===== src/rtl/ins_pkg.sv =====
// Shared definitions for the instruction fetch/decode sequencer.
//   - fetch_state_e : sequencer state encoding
//   - MODE/LEN/OPC  : bit ranges of the fields in the first instruction word
//   - LEN_*         : length field encodings (number of ROM words per instruction)
//   - HALT_MODE/OPC : mode/opcode pair that stops the sequencer
package ins_pkg;

   typedef enum logic [2:0] {
      ST_IDLE,
      ST_FETCH,
      ST_DECODE,
      ST_FETCH_EXT,
      ST_ISSUE,
      ST_EXEC,
      ST_HALT
   } fetch_state_e;

   localparam int MODE_HI = 15;
   localparam int MODE_LO = 14;
   localparam int LEN_HI  = 13;
   localparam int LEN_LO  = 12;
   localparam int OPC_HI  = 11;
   localparam int OPC_LO  = 8;

   localparam logic [1:0] LEN_1W   = 2'b00;
   localparam logic [1:0] LEN_1W_B = 2'b01;
   localparam logic [1:0] LEN_2W   = 2'b10;
   localparam logic [1:0] LEN_3W   = 2'b11;

   localparam logic [1:0] HALT_MODE = 2'b11;
   localparam logic [3:0] HALT_OPC  = 4'hF;

   function automatic logic needs_ext(input logic [15:0] w);
      return (w[LEN_HI:LEN_LO] == LEN_2W) || (w[LEN_HI:LEN_LO] == LEN_3W);
   endfunction

   function automatic logic is_halt(input logic [15:0] w);
      return (w[MODE_HI:MODE_LO] == HALT_MODE) && (w[OPC_HI:OPC_LO] == HALT_OPC);
   endfunction

endpackage


===== src/rtl/ins_fetch_ctrl_rom_rd_port.sv =====
// ROM read port shared by the first-word and extension-word fetch states.
// The requester holds req_i and addr_i until ack_o; the address is driven
// straight from the caller's register so it cannot move mid-read, and
// rom_valid is only honoured while a request is outstanding.
// Ports:
//   req_i, addr_i   : read request and word address from the sequencer
//   rom_rd, rom_addr: ROM-side request and address
//   rom_valid, rom_data : ROM-side response
//   ack_o, data_o   : qualified response back to the sequencer
module rom_rd_port #(
   parameter int PC_W = 16
) (
   input  logic            req_i,
   input  logic [PC_W-1:0] addr_i,
   output logic            rom_rd,
   output logic [PC_W-1:0] rom_addr,
   input  logic            rom_valid,
   input  logic [15:0]     rom_data,
   output logic            ack_o,
   output logic [15:0]     data_o
);

   assign rom_rd   = req_i;
   assign rom_addr = addr_i;
   assign ack_o    = req_i & rom_valid;
   assign data_o   = rom_data;

endmodule


===== src/rtl/ins_fetch_ctrl.sv =====
// Fetch/decode sequencer in front of the instruction-field decoder. Keeps the
// program counter, reads 1-3 ROM words per instruction, strobes the decoder,
// issues to execute and waits for completion. One instruction in flight.
// Optional feature macro: FETCH_JUMP_EN adds jump_en/jump_addr, letting
// execute redirect the pc when it reports completion.
// Ports:
//   clk, rst            : clock, synchronous active-high reset
//   start               : leave IDLE and fetch from pc
//   rom_rd/rom_addr     : ROM request, address held until rom_valid
//   rom_data/rom_valid  : ROM response
//   ins_load            : one-cycle decoder load strobe, ins_word valid
//   ins_word/ext0/ext1  : instruction word and extension words
//   exec_start/exec_done: execute handshake
//   pc, busy, halted    : status
//
// state        | meaning
// ST_IDLE      | waiting for start
// ST_FETCH     | reading first instruction word at pc
// ST_DECODE    | ins_load strobe, choose extension fetch or issue
// ST_FETCH_EXT | reading extension word(s), ext_idx selects ext0/ext1
// ST_ISSUE     | exec_start strobe
// ST_EXEC      | waiting for exec_done
// ST_HALT      | halt instruction retired, only reset leaves
module ins_fetch_ctrl
   import ins_pkg::*;
#(
   parameter int              PC_W   = 16,
   parameter logic [PC_W-1:0] RST_PC = '0
) (
   input  logic            clk,
   input  logic            rst,
   input  logic            start,
   output logic            rom_rd,
   output logic [PC_W-1:0] rom_addr,
   input  logic [15:0]     rom_data,
   input  logic            rom_valid,
   output logic            ins_load,
   output logic [15:0]     ins_word,
   output logic [15:0]     ext0,
   output logic [15:0]     ext1,
   output logic            exec_start,
   input  logic            exec_done,
   output logic [PC_W-1:0] pc,
   output logic            busy,
   output logic            halted
`ifdef FETCH_JUMP_EN
   ,
   input  logic            jump_en,
   input  logic [PC_W-1:0] jump_addr
`endif
);

   localparam logic [PC_W-1:0] PC_ONE = PC_W'(1);

   fetch_state_e    state_q, state_d;
   logic [PC_W-1:0] pc_q, pc_d;
   logic [15:0]     ins_q, ins_d;
   logic [15:0]     ext0_q, ext0_d;
   logic [15:0]     ext1_q, ext1_d;
   logic            ext_idx_q, ext_idx_d;
   logic            rd_req;
   logic            rd_ack;
   logic [15:0]     rd_data;

   rom_rd_port #(.PC_W(PC_W)) u_rom_rd_port (
      .req_i    (rd_req),
      .addr_i   (pc_q),
      .rom_rd   (rom_rd),
      .rom_addr (rom_addr),
      .rom_valid(rom_valid),
      .rom_data (rom_data),
      .ack_o    (rd_ack),
      .data_o   (rd_data)
   );

   always_comb begin
      state_d    = state_q;
      pc_d       = pc_q;
      ins_d      = ins_q;
      ext0_d     = ext0_q;
      ext1_d     = ext1_q;
      ext_idx_d  = ext_idx_q;
      rd_req     = 1'b0;
      ins_load   = 1'b0;
      exec_start = 1'b0;
      case (state_q)
         ST_IDLE: begin
            if (start) state_d = ST_FETCH;
         end
         ST_FETCH: begin
            rd_req = 1'b1;
            if (rd_ack) begin
               ins_d   = rd_data;
               pc_d    = pc_q + PC_ONE;
               ext0_d  = '0;
               ext1_d  = '0;
               state_d = ST_DECODE;
            end
         end
         ST_DECODE: begin
            ins_load  = 1'b1;
            ext_idx_d = 1'b0;
            state_d   = needs_ext(ins_q) ? ST_FETCH_EXT : ST_ISSUE;
         end
         ST_FETCH_EXT: begin
            rd_req = 1'b1;
            if (rd_ack) begin
               pc_d = pc_q + PC_ONE;
               if (!ext_idx_q) ext0_d = rd_data;
               else            ext1_d = rd_data;
               // a 2-word instruction is complete after ext0, a 3-word one after ext1
               if (ext_idx_q || (ins_q[LEN_HI:LEN_LO] == LEN_2W)) state_d = ST_ISSUE;
               else                                               ext_idx_d = 1'b1;
            end
         end
         ST_ISSUE: begin
            exec_start = 1'b1;
            state_d    = ST_EXEC;
         end
         ST_EXEC: begin
            if (exec_done) begin
               if (is_halt(ins_q)) begin
                  state_d = ST_HALT;
               end else begin
                  state_d = ST_FETCH;
`ifdef FETCH_JUMP_EN
                  if (jump_en) pc_d = jump_addr;
`endif
               end
            end
         end
         ST_HALT: state_d = ST_HALT;
         default: state_d = ST_IDLE;
      endcase
   end

   always_ff @(posedge clk) begin
      if (rst) begin
         state_q   <= ST_IDLE;
         pc_q      <= RST_PC;
         ins_q     <= '0;
         ext0_q    <= '0;
         ext1_q    <= '0;
         ext_idx_q <= 1'b0;
      end else begin
         state_q   <= state_d;
         pc_q      <= pc_d;
         ins_q     <= ins_d;
         ext0_q    <= ext0_d;
         ext1_q    <= ext1_d;
         ext_idx_q <= ext_idx_d;
      end
   end

   assign ins_word = ins_q;
   assign ext0     = ext0_q;
   assign ext1     = ext1_q;
   assign pc       = pc_q;
   assign busy     = (state_q != ST_IDLE) && (state_q != ST_HALT);
   assign halted   = (state_q == ST_HALT);

endmodule


===== config.mk =====
export PLATFORM = ihp-sg13g2
export DESIGN_NAME = ins_fetch_ctrl
export DESIGN_NICKNAME = d
export VERILOG_FILES = /design/src/rtl/ins_pkg.sv /design/src/rtl/ins_fetch_ctrl_rom_rd_port.sv /design/src/rtl/ins_fetch_ctrl.sv
export SDC_FILE = /design/constraint.sdc
export NUM_CORES = 1
export LEC_CHECK = 0
export ABC_AREA = 1
export BUFFER_PORTS_ARGS = -buffer_cell sg13g2_buf_2
export CAP_MARGIN = 15
export CORE_ASPECT_RATIO = 0.9
export CORE_UTILIZATION = 40
export CTS_CLUSTER_DIAMETER = 60
export DETAILED_ROUTE_END_ITERATION = 12
export SYNTH_ARGS = -nofsm -noshare
export SYNTH_HDL_FRONTEND = slang
export SYNTH_HIERARCHICAL = 1
export SYNTH_SLANG_ARGS = --single-unit

===== constraint.sdc =====
create_clock -name clk -period 1.85 [get_ports clk]
set_clock_uncertainty 0.15 [all_clocks]
set_input_delay 0.185 -clock clk [delete_from_list [all_inputs] [get_ports clk]]
set_output_delay 0.185 -clock clk [all_outputs]
set_load 0.005 [all_outputs]

; Word level (Yosys, flattened, before mapping)
; Cells that the tools add are included.
; W data, S select, Z words.
[classes]
addsub = 1
n_bitwise = 1
reduce_logical = 15
n_eq_ne = 19
mux = 21
[op_table]
columns = cell, count
row1 = $mux W16, 5
row2 = $pmux W16 S2, 2
row3 = $mux W3, 7
row4 = $pmux W3 S7, 1
row5 = $add A16 B1 Y16 const B, 1
row6 = $ne A2 B2 Y1 const B, 8
row7 = $eq A3 B3 Y1 const B, 3
row8 = $reduce_and A4 Y1, 2
row9 = $eq A2 B2 Y1 const B, 3
row10 = $eq A3 B2 Y1 const B, 2
row11 = $mux W1, 5
row12 = $reduce_and A5 Y1, 1
row13 = $eq A4 B4 Y1 const B, 1
row14 = $reduce_and A2 Y1, 2
row15 = $reduce_bool A2 Y1, 2
row16 = $eq A3 B1 Y1 const B, 1
row17 = $logic_not A3 Y1, 1
row18 = $ne A3 B3 Y1 const B, 1
row19 = $reduce_and A3 Y1, 1
row20 = $reduce_bool A3 Y1, 1
row21 = $logic_and A1 B1 Y1, 2
row22 = $logic_or A1 B1 Y1, 2
row23 = $pmux W1 S2, 1
row24 = $reduce_or A2 Y1, 1
row25 = $and A1 B1 Y1, 1
[totals]
out_inout_bits = 85
input_bits = 21
wordCells = 63
register_bits = 68

; Depth between registers and ports, before layout
; Gate-level depths: netlist (run 1).
[depth]
word_depth = 6
mapped_depth = 15
ltp_nobuf = 15

; Modules after synthesis
; The synthesis (run 1) kept the hierarchy.
[by_module_without_submodules]
columns = module, cells_each, n_inst, seq_area_each_um2, area_per_inst_um2
row1 = ins_fetch_ctrl, 351, 1, 3331.2, 5631.9
row2 = rom_rd_port, 35, 1, 0.0, 257.6

; Least setup slack after synthesis (run 1)
; No wires, ideal clock.
[synth_path]
path_type = register to register
from = register state_q[0]
to = register pc_q[15], in the netlist pc[15]
t_arrival_ns = 1.437
n_path_buf = 0
setup_slack_ns = 0.144
setup_ns = 0.120
synth_period_minus_slack_ns = 1.706
required_time_ns = 1.580
stages_incl_launch_ff = 14
cell_sequence = dfrbpq_1 nand2_2 inv_1 nand2_2 inv_2 inv_1 nor2_2 nand4_1 nor3_2 nand4_1 nor3_2 nand2_2 nand2b_1 nor2b_2
[synth_via]
elab_chain_cells = 5
elab_cells_between_ends = 6
classes_between = eq/ne (2) / mux (1) / bitwise (1) / reduce/logical (2)
[synth_rtl]
columns = item, line
row1 = from (decl), ins_fetch_ctrl.sv:55  ; fetch_state_e state_q, state_d;
row2 = from (signal assigned), ins_fetch_ctrl.sv:146  ; state_q <= state_d;
row3 = $eq A3 B2 Y1 / $eq A3 B1 Y1 (equally long branches), ins_fetch_ctrl.sv:86  ; case (state_q)
row4 = $reduce_or A2 Y1 (no source line) (*), n/a
row5 = $mux W1 (*), ins_fetch_ctrl.sv:86
row6 = via rd_req, ins_fetch_ctrl.sv:61  ; logic rd_req;
row7 = $and A1 B1 Y1 (*), ins_fetch_ctrl_rom_rd_port.sv:25  ; assign ack_o = req_i & rom_valid;
row8 = via rd_ack, ins_fetch_ctrl.sv:62  ; logic rd_ack;
row9 = $reduce_and A2 Y1 (no source line) (*), n/a
row10 = to (signal assigned), ins_fetch_ctrl.sv:147  ; pc_q <= pc_d;
row11 = to (decl), ins_fetch_ctrl.sv:56  ; logic [PC_W-1:0] pc_q, pc_d;
; Mark *: on every way through the listed nets, which the timed path passes. The rest lies on a longest branch.
; A chain may end at the register's enable or synchronous reset.

; Worst setup path after layout (run 1)
[layout_path]
from = register state_q[2]
to = register pc_q[15], in the netlist pc[15]
[layout_via]
elab_chain_cells = 5
elab_cells_between_ends = 6
classes_between = eq/ne (2) / mux (1) / bitwise (1) / reduce/logical (2)
[layout_rtl]
columns = item, line
row1 = $eq A3 B2 Y1 / $eq A3 B1 Y1 (equally long branches), ins_fetch_ctrl.sv:86
row2 = $reduce_or A2 Y1 (no source line) (*), n/a
row3 = $mux W1 (*), ins_fetch_ctrl.sv:86
row4 = $and A1 B1 Y1 (*), ins_fetch_ctrl_rom_rd_port.sv:25
row5 = via rd_ack, ins_fetch_ctrl.sv:62
row6 = $reduce_and A2 Y1 (no source line) (*), n/a
; Marks and branches as above.

==> impl_metrics.tcl, run 1 <==
set metrics [dict create \
    status "finished, violations left" \
    violations "max-fanout violations" \
    dieArea_um2 24500 \
    pwr-share-seq 0.575 \
    setup_viol 0 \
    r2r_cells 15 \
    dp_hpwl_um 10700 \
    endpoint_kind "flip-flop" \
    htree_levels 4 \
    p_comb_frac 0.144 \
    preCtsSetupSlack_ns 0.0443 \
    cts_num_sinks 68 \
    setup_slack_ns 0.164 \
    vias_per_cell 5.06 \
    p_int_uw 3090 \
    io_buffers 105 \
    finalCritPeriodShare 0.912 \
    fin_nets 607 \
    hold_path_class "in2reg" \
    ys_seq_area_frac 0.566 \
    area_growth_pct 36.5 \
    drc 0 \
    hold_violations 0 \
    grt_usage 0.0754 \
    netlist_instances 386 \
    cts_buffers 17 \
    drv_fanout 1 \
    worst_pin_slew_ns 0.304 \
    ir_drop_mv 7.84 \
    ys_warn_count 4 \
    synth.area.top_cells "dfrbpq_1, a21oi_1, nor2_1" \
    avgSynthCellArea_um2 15.3 \
    initial_utilization 0.408 \
    startpoint "state_q[2]" \
    drv_slew 0 \
    leakagePower_uw 0.439 \
    synth_top_area_frac 0.566 \
    pin_count 106 \
    yosysTopAreaCell "dfrbpq_1" \
    r2r-start "state_q[2]" \
    wl_per_cell_um 22.2 \
    max_freq_mhz 593 \
    setup-tns-final_ns 0 \
    core_um2 14400 \
    clockBufferDepth 2 \
    grt_pass1_vias 3159 \
    drive_gt1_frac 0.230 \
    final_cell_count_no_fill 596 \
    dr_wl_metal4_um 184 \
    num_rows 30 \
    cts_root_buffer "buf_4" \
    die_x_um 163 \
    drt_wl_total_um 13200 \
    clk_pin_slew_ns 0.03 \
    pwr-share-clk 0.280 \
    cp.required_ns 1.91 \
    drv_cap 0 \
    taps 0 \
    yosysUniqueCellTypes 21 \
    place_inst 540 \
    drtIter0Drc 115 \
    dr.pass1.iters 4 \
    critical_path_class "reg2reg" \
    timing.rr.end "pc[15]" \
    reg2reg_setup_slack_ns 0.16 \
    diodes 0 \
    max_slew_margin 0.879 \
    gp_congestion 0.491 \
    fin_crit_ns 1.69 \
    switching_share 0.206 \
    holdWs_ns 0.0835 \
    antenna_found_initial 0 \
    grt_pass1_wl_um 20600 \
    fp.dieH_um 150 \
    cts_tree "done" \
    yosys_register_bits 68 \
    clock_latency_ns 0.33 \
    drt-metal2-wl_um 7210 \
    grt_max_degree 17 \
    power.density_nw_per_um2 484 \
    grt-ovfl-total 0 \
    start_kind "flip-flop" \
    power.switching_uw 801 \
    postLayoutCellArea_um2 8040 \
    netlist_area_um2 5890 \
    endpoint "pc[15]" \
    cp.arrival_ns 1.75 \
    crit_fanout 4 \
    num_vias 3014 \
    placed_cell_area_um2 7200 \
    antenna_left 0 \
    wl_metal3_um 5840 \
]
==> through the flow <==
step / total power, uW / util
CTS: 3910 / 0.553
finish: 3890 / 0.557
floorplan: 2550 / -
global route: 4070 / 0.557
detailed placement: 2790 / 0.499
global placement: 2770 / 0.499
==> flip-flops by register name, summed over array words and instances, names as in the netlist <==
signal     cells
ext0          16
ext1          16
ext_idx_q      1
state_q        3
ins_word      16
pc            16
==> cells by family after synthesis <==
group                  count (synthesis)  share of synthesized area
AO/OA/AOI/OAI                         90                      0.140
AND/OR/NAND/NOR                      134                      0.190
other                                  1                    0.00123
buffers and inverters                 93                      0.103
flip-flops                            68                      0.566
==> worst max-delay path, cell delays in order (launching register included) <==
cell and delay [ns]:
dfrbpq_2 0.20, inv_4 0.04, nand2_2 0.07, inv_4 0.04, nand2_2 0.04, inv_2 0.04, inv_1 0.04, nor2_2 0.06
nand4_1 0.19, nor3_2 0.14, nand4_1 0.11, buf_2 0.11, nor3_2 0.14, nand2_2 0.08, nand2b_1 0.04, nor2b_2 0.09
==> worst min path at each step <==
stage,startpoint,endpoint,cells past startpoint
after CTS,exec_done,state_q[1],4
after floorplan,ins_word[0],ins_word[0],2
after detailed placement,ins_word[3],ins_word[3],2
after global placement,ins_word[3],ins_word[3],2
final,exec_done,state_q[1],4
after global routing,exec_done,state_q[1],4
==> repair_timing <==
action | in CTS | in global routing
hold buffers | 19 | 0
hold endpoints to repair | 55 | 0
endpoints found under the setup margin | 0 | 20
setup buffers | 0 | 8
resized for setup | 0 | 3
==> cell type report <==
cell class / instances / area [um^2]
Fill cell: 843 / 6390
Sequential cell: 68 / 3330
Multi-Input combinational cell: 224 / 1950
Timing Repair Buffer: 165 / 1570
Tie cell: 68 / 494
Clock buffer: 17 / 392
Inverter: 42 / 241
Clock inverter: 12 / 65.3
==> cell usage after synthesis <==
| cell | count |
|---|---|
| inv_2 | 1 |
| dfrbpq_1 | 68 |
| inv_1 | 40 |
| nor2b_1 | 2 |
| nor4_1 | 1 |
| a21oi_1 | 52 |
| nor3_1 | 40 |
| o21ai_1 | 36 |
| nor2_2 | 1 |
| buf_1 | 51 |
| tiehi | 1 |
| nor3_2 | 2 |
| a221oi_1 | 2 |
| nand2_1 | 12 |
| nor2_1 | 62 |
| nand3_1 | 2 |
| inv_4 | 1 |
| nor2b_2 | 1 |
| nand2_2 | 3 |
| nand4_1 | 5 |
| nand2b_1 | 3 |
==> layout by cell type, fill, tap and decap left out <==
master / Yosys / routed
dlygate4sd3_1: 0 / 19
a221oi_1: 2 / 2
tiehi: 1 / 68
dfrbpq_1: 68 / 67
nand3_1: 2 / 2
nor3_2: 2 / 2
nor4_1: 1 / 1
buf_4: 0 / 1
nand2_1: 12 / 12
inv_2: 1 / 1
buf_2: 0 / 109
nor2b_1: 2 / 2
nor2b_2: 1 / 1
nand2b_1: 3 / 3
buf_8: 0 / 16
nor2_1: 62 / 62
nor3_1: 40 / 40
dfrbpq_2: 0 / 1
nand2_2: 3 / 3
buf_1: 51 / 37
nand4_1: 5 / 5
a21oi_1: 52 / 52
inv_1: 40 / 51
nor2_2: 1 / 1
o21ai_1: 36 / 36
inv_4: 1 / 2
==> power groups by stage <==
stage / Combinational, uW / Sequential (uW) / Clock [uW]
5_1_grt: 634 / 2250 / 1190
6_report: 561 / 2240 / 1090
3_5_place_dp: 523 / 2260 / 0
4_1_cts: 550 / 2240 / 1120
2_1_floorplan: 290 / 2260 / 0
3_3_place_gp: 509 / 2260 / 0
==> per-layer routing <==
metal / part of all wire / track usage
Metal2: 0.54 / 0.187
Metal4: 0.014 / 0.00172
Metal3: 0.44 / 0.121
Metal5: 0 / 0
Note: power is estimated with default switching activity, not from simulation.
==> run 2, diff against run 1 <==
==> constraint.sdc (replaced) <==
create_clock -name clk -period 1.7 [get_ports clk]
set_clock_uncertainty 0.15 [all_clocks]
set_input_delay 0.17 -clock clk [delete_from_list [all_inputs] [get_ports clk]]
set_output_delay 0.17 -clock clk [all_outputs]
set_load 0.005 [all_outputs]
==> run 2 against run 1 <==
The flow still finishes with violations (max-fanout violations). Clock-buffer cell count did not move. Global-route usage unchanged. Wire length rose by 1.1%. First-iteration DRC count shrank 9.6%. Flip-flop and latch count did not move. Clock power rose by 10%. Non-clock buffer count is 7 higher. Via count is 2.4% higher. Cell count increased by 1.2%. Utilization up 0.55 points. Maximum frequency is 2.3% higher. Combinational power grew 15%. Highest routed layer is now Metal5.
==> impl_metrics.tcl, run 2 (same netlist as run 1, synthesis figures left out) <==
set metrics [dict create \
    clk_pin_slew_ns 0.03 \
    start_kind "flip-flop" \
    num_vias 3086 \
    grt_usage 0.0754 \
    clock_latency_ns 0.33 \
    endpoint_kind "flip-flop" \
    drv_cap 0 \
    cts_tree "done" \
    max_freq_mhz 607 \
    crit_family "simple AND/OR/NAND/NOR gates" \
    clockBufferDepth 2 \
    drtIter0Drc 104 \
    hold_violations 0 \
    status "finished, violations left" \
    cts_root_buffer "buf_4" \
    vias_per_cell 5.12 \
    cts_num_sinks 68 \
    critical_path_buf_inv_count 5 \
    taps 0 \
    hold_path_class "in2reg" \
    postLayoutCellArea_um2 8120 \
    num_rows 30 \
    finalPower_uw 4280 \
    grt_pass1_wl_um 20500 \
    drv_slew 0 \
    rsz0062_at_grt "true" \
    critical_path_class "reg2reg" \
    critPathMaxStageDelay_ns 0.20 \
    die_x_um 163 \
    mostFrequentLayoutCells "buf_2, tiehi, dfrbpq_1" \
    r2r_cells 15 \
    htree_levels 4 \
    core_um2 14400 \
    grt_max_degree 17 \
    placed_cell_area_um2 7280 \
    critical_path.cell_chain "inv_4, nand2_2, inv_4, nand2_2, inv_2, inv_2, nor2_2, nand4_1, nor3_2, nand4_1, buf_2, nor3_2, nand2_2, nand2b_1, nor2b_2" \
    critPathMostFrequentCell "nand2_2" \
    max_slew_margin 0.864 \
    antenna_found_initial 0 \
    cp.arrival_ns 1.71 \
    dr_wl_metal4_um 296 \
    dr.pass1.iters 4 \
    drt_wl_total_um 13400 \
    fin_nets 614 \
    area_growth_pct 37.8 \
    leakagePower_uw 0.432 \
    ir_drop_mv 6.11 \
    grt_pass1_vias 3183 \
    power.density_nw_per_um2 528 \
    gp_congestion 0.496 \
    pin_count 106 \
    diodes 0 \
    finalCritPeriodShare 0.969 \
    cts_buffers 17 \
    grt-ovfl-total 0 \
    drv_fanout 1 \
    cpMaxStageDelayCell "dfrbpq_2" \
    io_buffers 105 \
    setup_viol 0 \
    fp.dieH_um 150 \
    wl_metal3_um 5920 \
    drive_gt1_frac 0.244 \
    cp.required_ns 1.77 \
    violations "max-fanout violations" \
    initial_utilization 0.408 \
    whs_path_depth 4 \
    cp.depth 15 \
    antenna_left 0 \
    drt-metal2-wl_um 7150 \
    wl_per_cell_um 22.2 \
    dieArea_um2 24500 \
    final_common_cell "buf_2" \
    dp_hpwl_um 10800 \
    drc 0 \
    fin_crit_ns 1.65 \
    worst_pin_slew_ns 0.341 \
    crit_fanout 4 \
]
-- run 2: changes by cell type in the layout (fill, tap and decap cells not counted), moves of 2 or more --
cell and delta:
buf_1 +4, buf_2 +3, nor2_1 -3, nor2_2 +3
inv_1 -2, inv_2 +2
-- run 2: tightest hold or removal path: stages --
cell     delay [ns]
buf_2          0.06
o21ai_1        0.14
nor3_2         0.07
a21oi_1        0.07
-- run 2: metal layers --
layer   track usage  share of wire
Metal2        0.187           0.53
Metal3        0.122           0.44
Metal4            0          0.022
Metal5            0        0.00037
-- run 2: final timing paths --
kind / startpoint / to / slack, ns
max reg2reg: state_q[2] / pc[15] / 0.05
min: exec_done / state_q[1] / 0.08
max: state_q[2] / pc[15] / 0.05
min reg2reg: ins_word[0] / ins_word[0] / 0.14
-- run 2: cell type report --
cell class                      instances  area (um^2)
Fill cell                             855         6310
Sequential cell                        68         3330
Multi-Input combinational cell        224         1960
Timing Repair Buffer                  172         1620
Tie cell                               68          494
Clock buffer                           17          392
Inverter                               42          245
Clock inverter                         12         65.3
-- run 2: what timing repair did --
action / CTS / global route
gates resized for setup: 0 / 7
endpoints found under the setup margin: 1 / 15
pin swaps: 1 / 4
setup buffers: 0 / 6
hold buffers: 19 / 0
endpoints found under the hold margin: 51 / 0
-- run 2: per-stage QoR --
stage               setup slack, ns   util  TNS (ns)  std cells  hold slack, ns
floorplan                   0.00897      -         0        453           0.123
global placement             0.0837  0.505         0        549           0.127
detailed placement           0.0123  0.505         0        549           0.131
CTS                          0.0103  0.558         0        597          0.0711
global route                -0.0629  0.563   -0.0895        603          0.0709
finish                       0.0520  0.563         0        603          0.0840
-- run 2: power breakdown --
group          internal (uW)  switching, uW
clock                    730            469
sequential              2380           60.8
combinational            284            360
total                   3390            890
==> run 3, diff against run 2 <==
--- a/config.mk
+++ b/config.mk
@@ -5,7 +5,6 @@
 export SDC_FILE = /design/constraint.sdc
 export NUM_CORES = 1
 export LEC_CHECK = 0
-export ABC_AREA = 1
 export BUFFER_PORTS_ARGS = -buffer_cell sg13g2_buf_2
 export CAP_MARGIN = 15
 export CORE_ASPECT_RATIO = 0.9
==> run 3 against run 2 <==
The flow still finishes with violations (max-fanout violations). Flip-flop and latch count is the same. Utilization shrank 2.1 points. Critical endpoint is now state_q[0]. Maximum frequency up 4.8%. Power shrank 7.3%. Critical path depth shrank 8. First-iteration DRC count increased by 35%. Largest power group unchanged. Hold slack improved by 0.064 ns. Via count down 0.23%. Cell area up 2.8%. Largest cell class unchanged.
==> impl_metrics.tcl, run 3 <==
set metrics [dict create \
    core_um2 15400 \
    worst_pin_slew_ns 0.345 \
    synth.area.top_cells "dfrbpq_1, nand2_1, a21oi_1" \
    num_rows 31 \
    io_buffers 105 \
    initial_utilization 0.406 \
    taps 0 \
    finalCritPeriodShare 0.925 \
    crit_fanout 6 \
    power.density_nw_per_um2 476 \
    avgSynthCellArea_um2 15.0 \
    grt-ovfl-total 0 \
    hold_violations 0 \
    mostFrequentLayoutCells "buf_2, nand2_1, dfrbpq_1, tiehi, a21oi_1" \
    setup-tns-final_ns 0 \
    final_common_cell "buf_2" \
    violations "max-fanout violations" \
    drv_fanout 1 \
    drtIter0Drc 140 \
    max_freq_mhz 636 \
    finish.utilization 0.541 \
    fp.dieH_um 154 \
    yosys_register_bits 68 \
    drv_slew 0 \
    grt_pass1_wl_um 21500 \
    cp.arrival_ns 1.64 \
    holdWs_ns 0.148 \
    vias_per_cell 4.99 \
    max_slew_margin 0.862 \
    dieArea_um2 25600 \
    ys_top_cells_by_count "nand2_1, dfrbpq_1, a21oi_1" \
    yosysTopAreaCell "dfrbpq_1" \
    drt_wl_total_um 13500 \
    fin_nets 628 \
    synth.most_common_cell "nand2_1" \
    endpoint_kind "flip-flop" \
    status "finished, violations left" \
    clockBufferDepth 2 \
    ys_warn_count 4 \
    dp_hpwl_um 10600 \
    dr.pass1.iters 4 \
    die_x_um 167 \
    netlist_area_um2 6260 \
    cts_root_buffer "buf_4" \
    n_fill_cell 908 \
    diodes 0 \
    hold_path_class "reg2reg" \
    cts_buffers 17 \
    gp_congestion 0.522 \
    fin_crit_ns 1.57 \
    grt_pass1_vias 3306 \
    ir_drop_mv 21.6 \
    area_growth_pct 33.4 \
    netlist_instances 418 \
    synth_top_area_frac 0.532 \
    num_vias 3079 \
    drive_gt1_frac 0.222 \
    setup_viol 0 \
    antenna_found_initial 0 \
    cts_setup_buffers 0 \
    ys_seq_area_frac 0.532 \
    preCtsSetupSlack_ns 0.0958 \
    htree_levels 4 \
    start_kind "flip-flop" \
    cts_tree "done" \
    grt_usage 0.0741 \
    rsz0062_at_grt "false" \
    clock_latency_ns 0.33 \
    cp.required_ns 1.77 \
    drc 0 \
    drv_cap 0 \
    cts_num_sinks 68 \
    pin_count 106 \
    antenna_left 0 \
    critical_path_class "reg2reg" \
    yosysUniqueCellTypes 30 \
    clk_pin_slew_ns 0.03 \
    grt_max_degree 17 \
    leakagePower_uw 0.477 \
    synthFlopType "dfrbpq_1" \
    wl_per_cell_um 21.9 \
    setup_slack_ns 0.128 \
]
run 3: repair_timing:
| item | CTS | global route |
|---|---|---|
| endpoints found under the setup margin | 0 | 15 |
| hold buffers | 20 | 0 |
| gates resized for setup | 0 | 8 |
| endpoints found under the hold margin | 51 | 0 |
run 3: worst max-delay path: stages (launching register included):
cell	delay [ns]
dfrbpq_1	0.23
nor2b_2	0.15
and2_1	0.12
nand2b_1	0.08
a21oi_1	0.09
nor3_2	0.13
a221oi_1	0.10
dlygate4sd3_1	0.40
run 3: cell families (layout without fill, tap and decap cells):
kind of cell | after synthesis | after routing | share of synthesized area
AO/OA/AOI/OAI | 61 | 61 | 0.0925
XOR/XNOR | 11 | 11 | 0.0255
buffers and inverters | 82 | 214 | 0.0902
multiplexers | 5 | 5 | 0.0145
flip-flops | 68 | 68 | 0.532
AND/OR/NAND/NOR | 190 | 190 | 0.244
other | 1 | 68 | 0.00116
run 3: final timing paths:
check,start,to,slack (ns),depth (start not counted)
worst max-delay path,state_q[0],state_q[0],0.13,7
worst min register to register,ext1[2],ext1[2],0.15,2
worst max register to register,state_q[0],state_q[0],0.13,7
worst min-delay path,ext1[2],ext1[2],0.15,2
run 3: layout make-up:
type	instances	area, um^2	area share
clock buffer	17	392	0.0470
clock inverter	12	65.3	0.00783
inverter	26	142	0.0170
multi-input combinational	267	2390	0.286
sequential	68	3330	0.399
tie	68	494	0.0591
timing repair buffer	159	1530	0.184
run 3: power by group:
part / total [uW] / switching, uW / internal, uW
sequential: 2270 / 33.5 / 2240
combinational: 490 / 274 / 216
clock: 1210 / 478 / 730
run 3: metrics by stage:
stage / instance area (um^2) / power [uW] / std cells
floorplan: 6740 / 2590 / 485
detailed placement: 7520 / 2740 / 568
global placement: 7520 / 2730 / 568
global route: 8340 / 4120 / 617
CTS: 8310 / 3990 / 617
finish: 8340 / 3970 / 617
run 3: routing by layer:
metal	up-vias	wire length [um]	share of wire	track usage
Metal1	1669	-	-	-
Metal2	1387	7210	0.53	0.188
Metal3	23	6220	0.46	0.117
Metal4	0	97	0.0072	0
Metal5	-	0	0	0
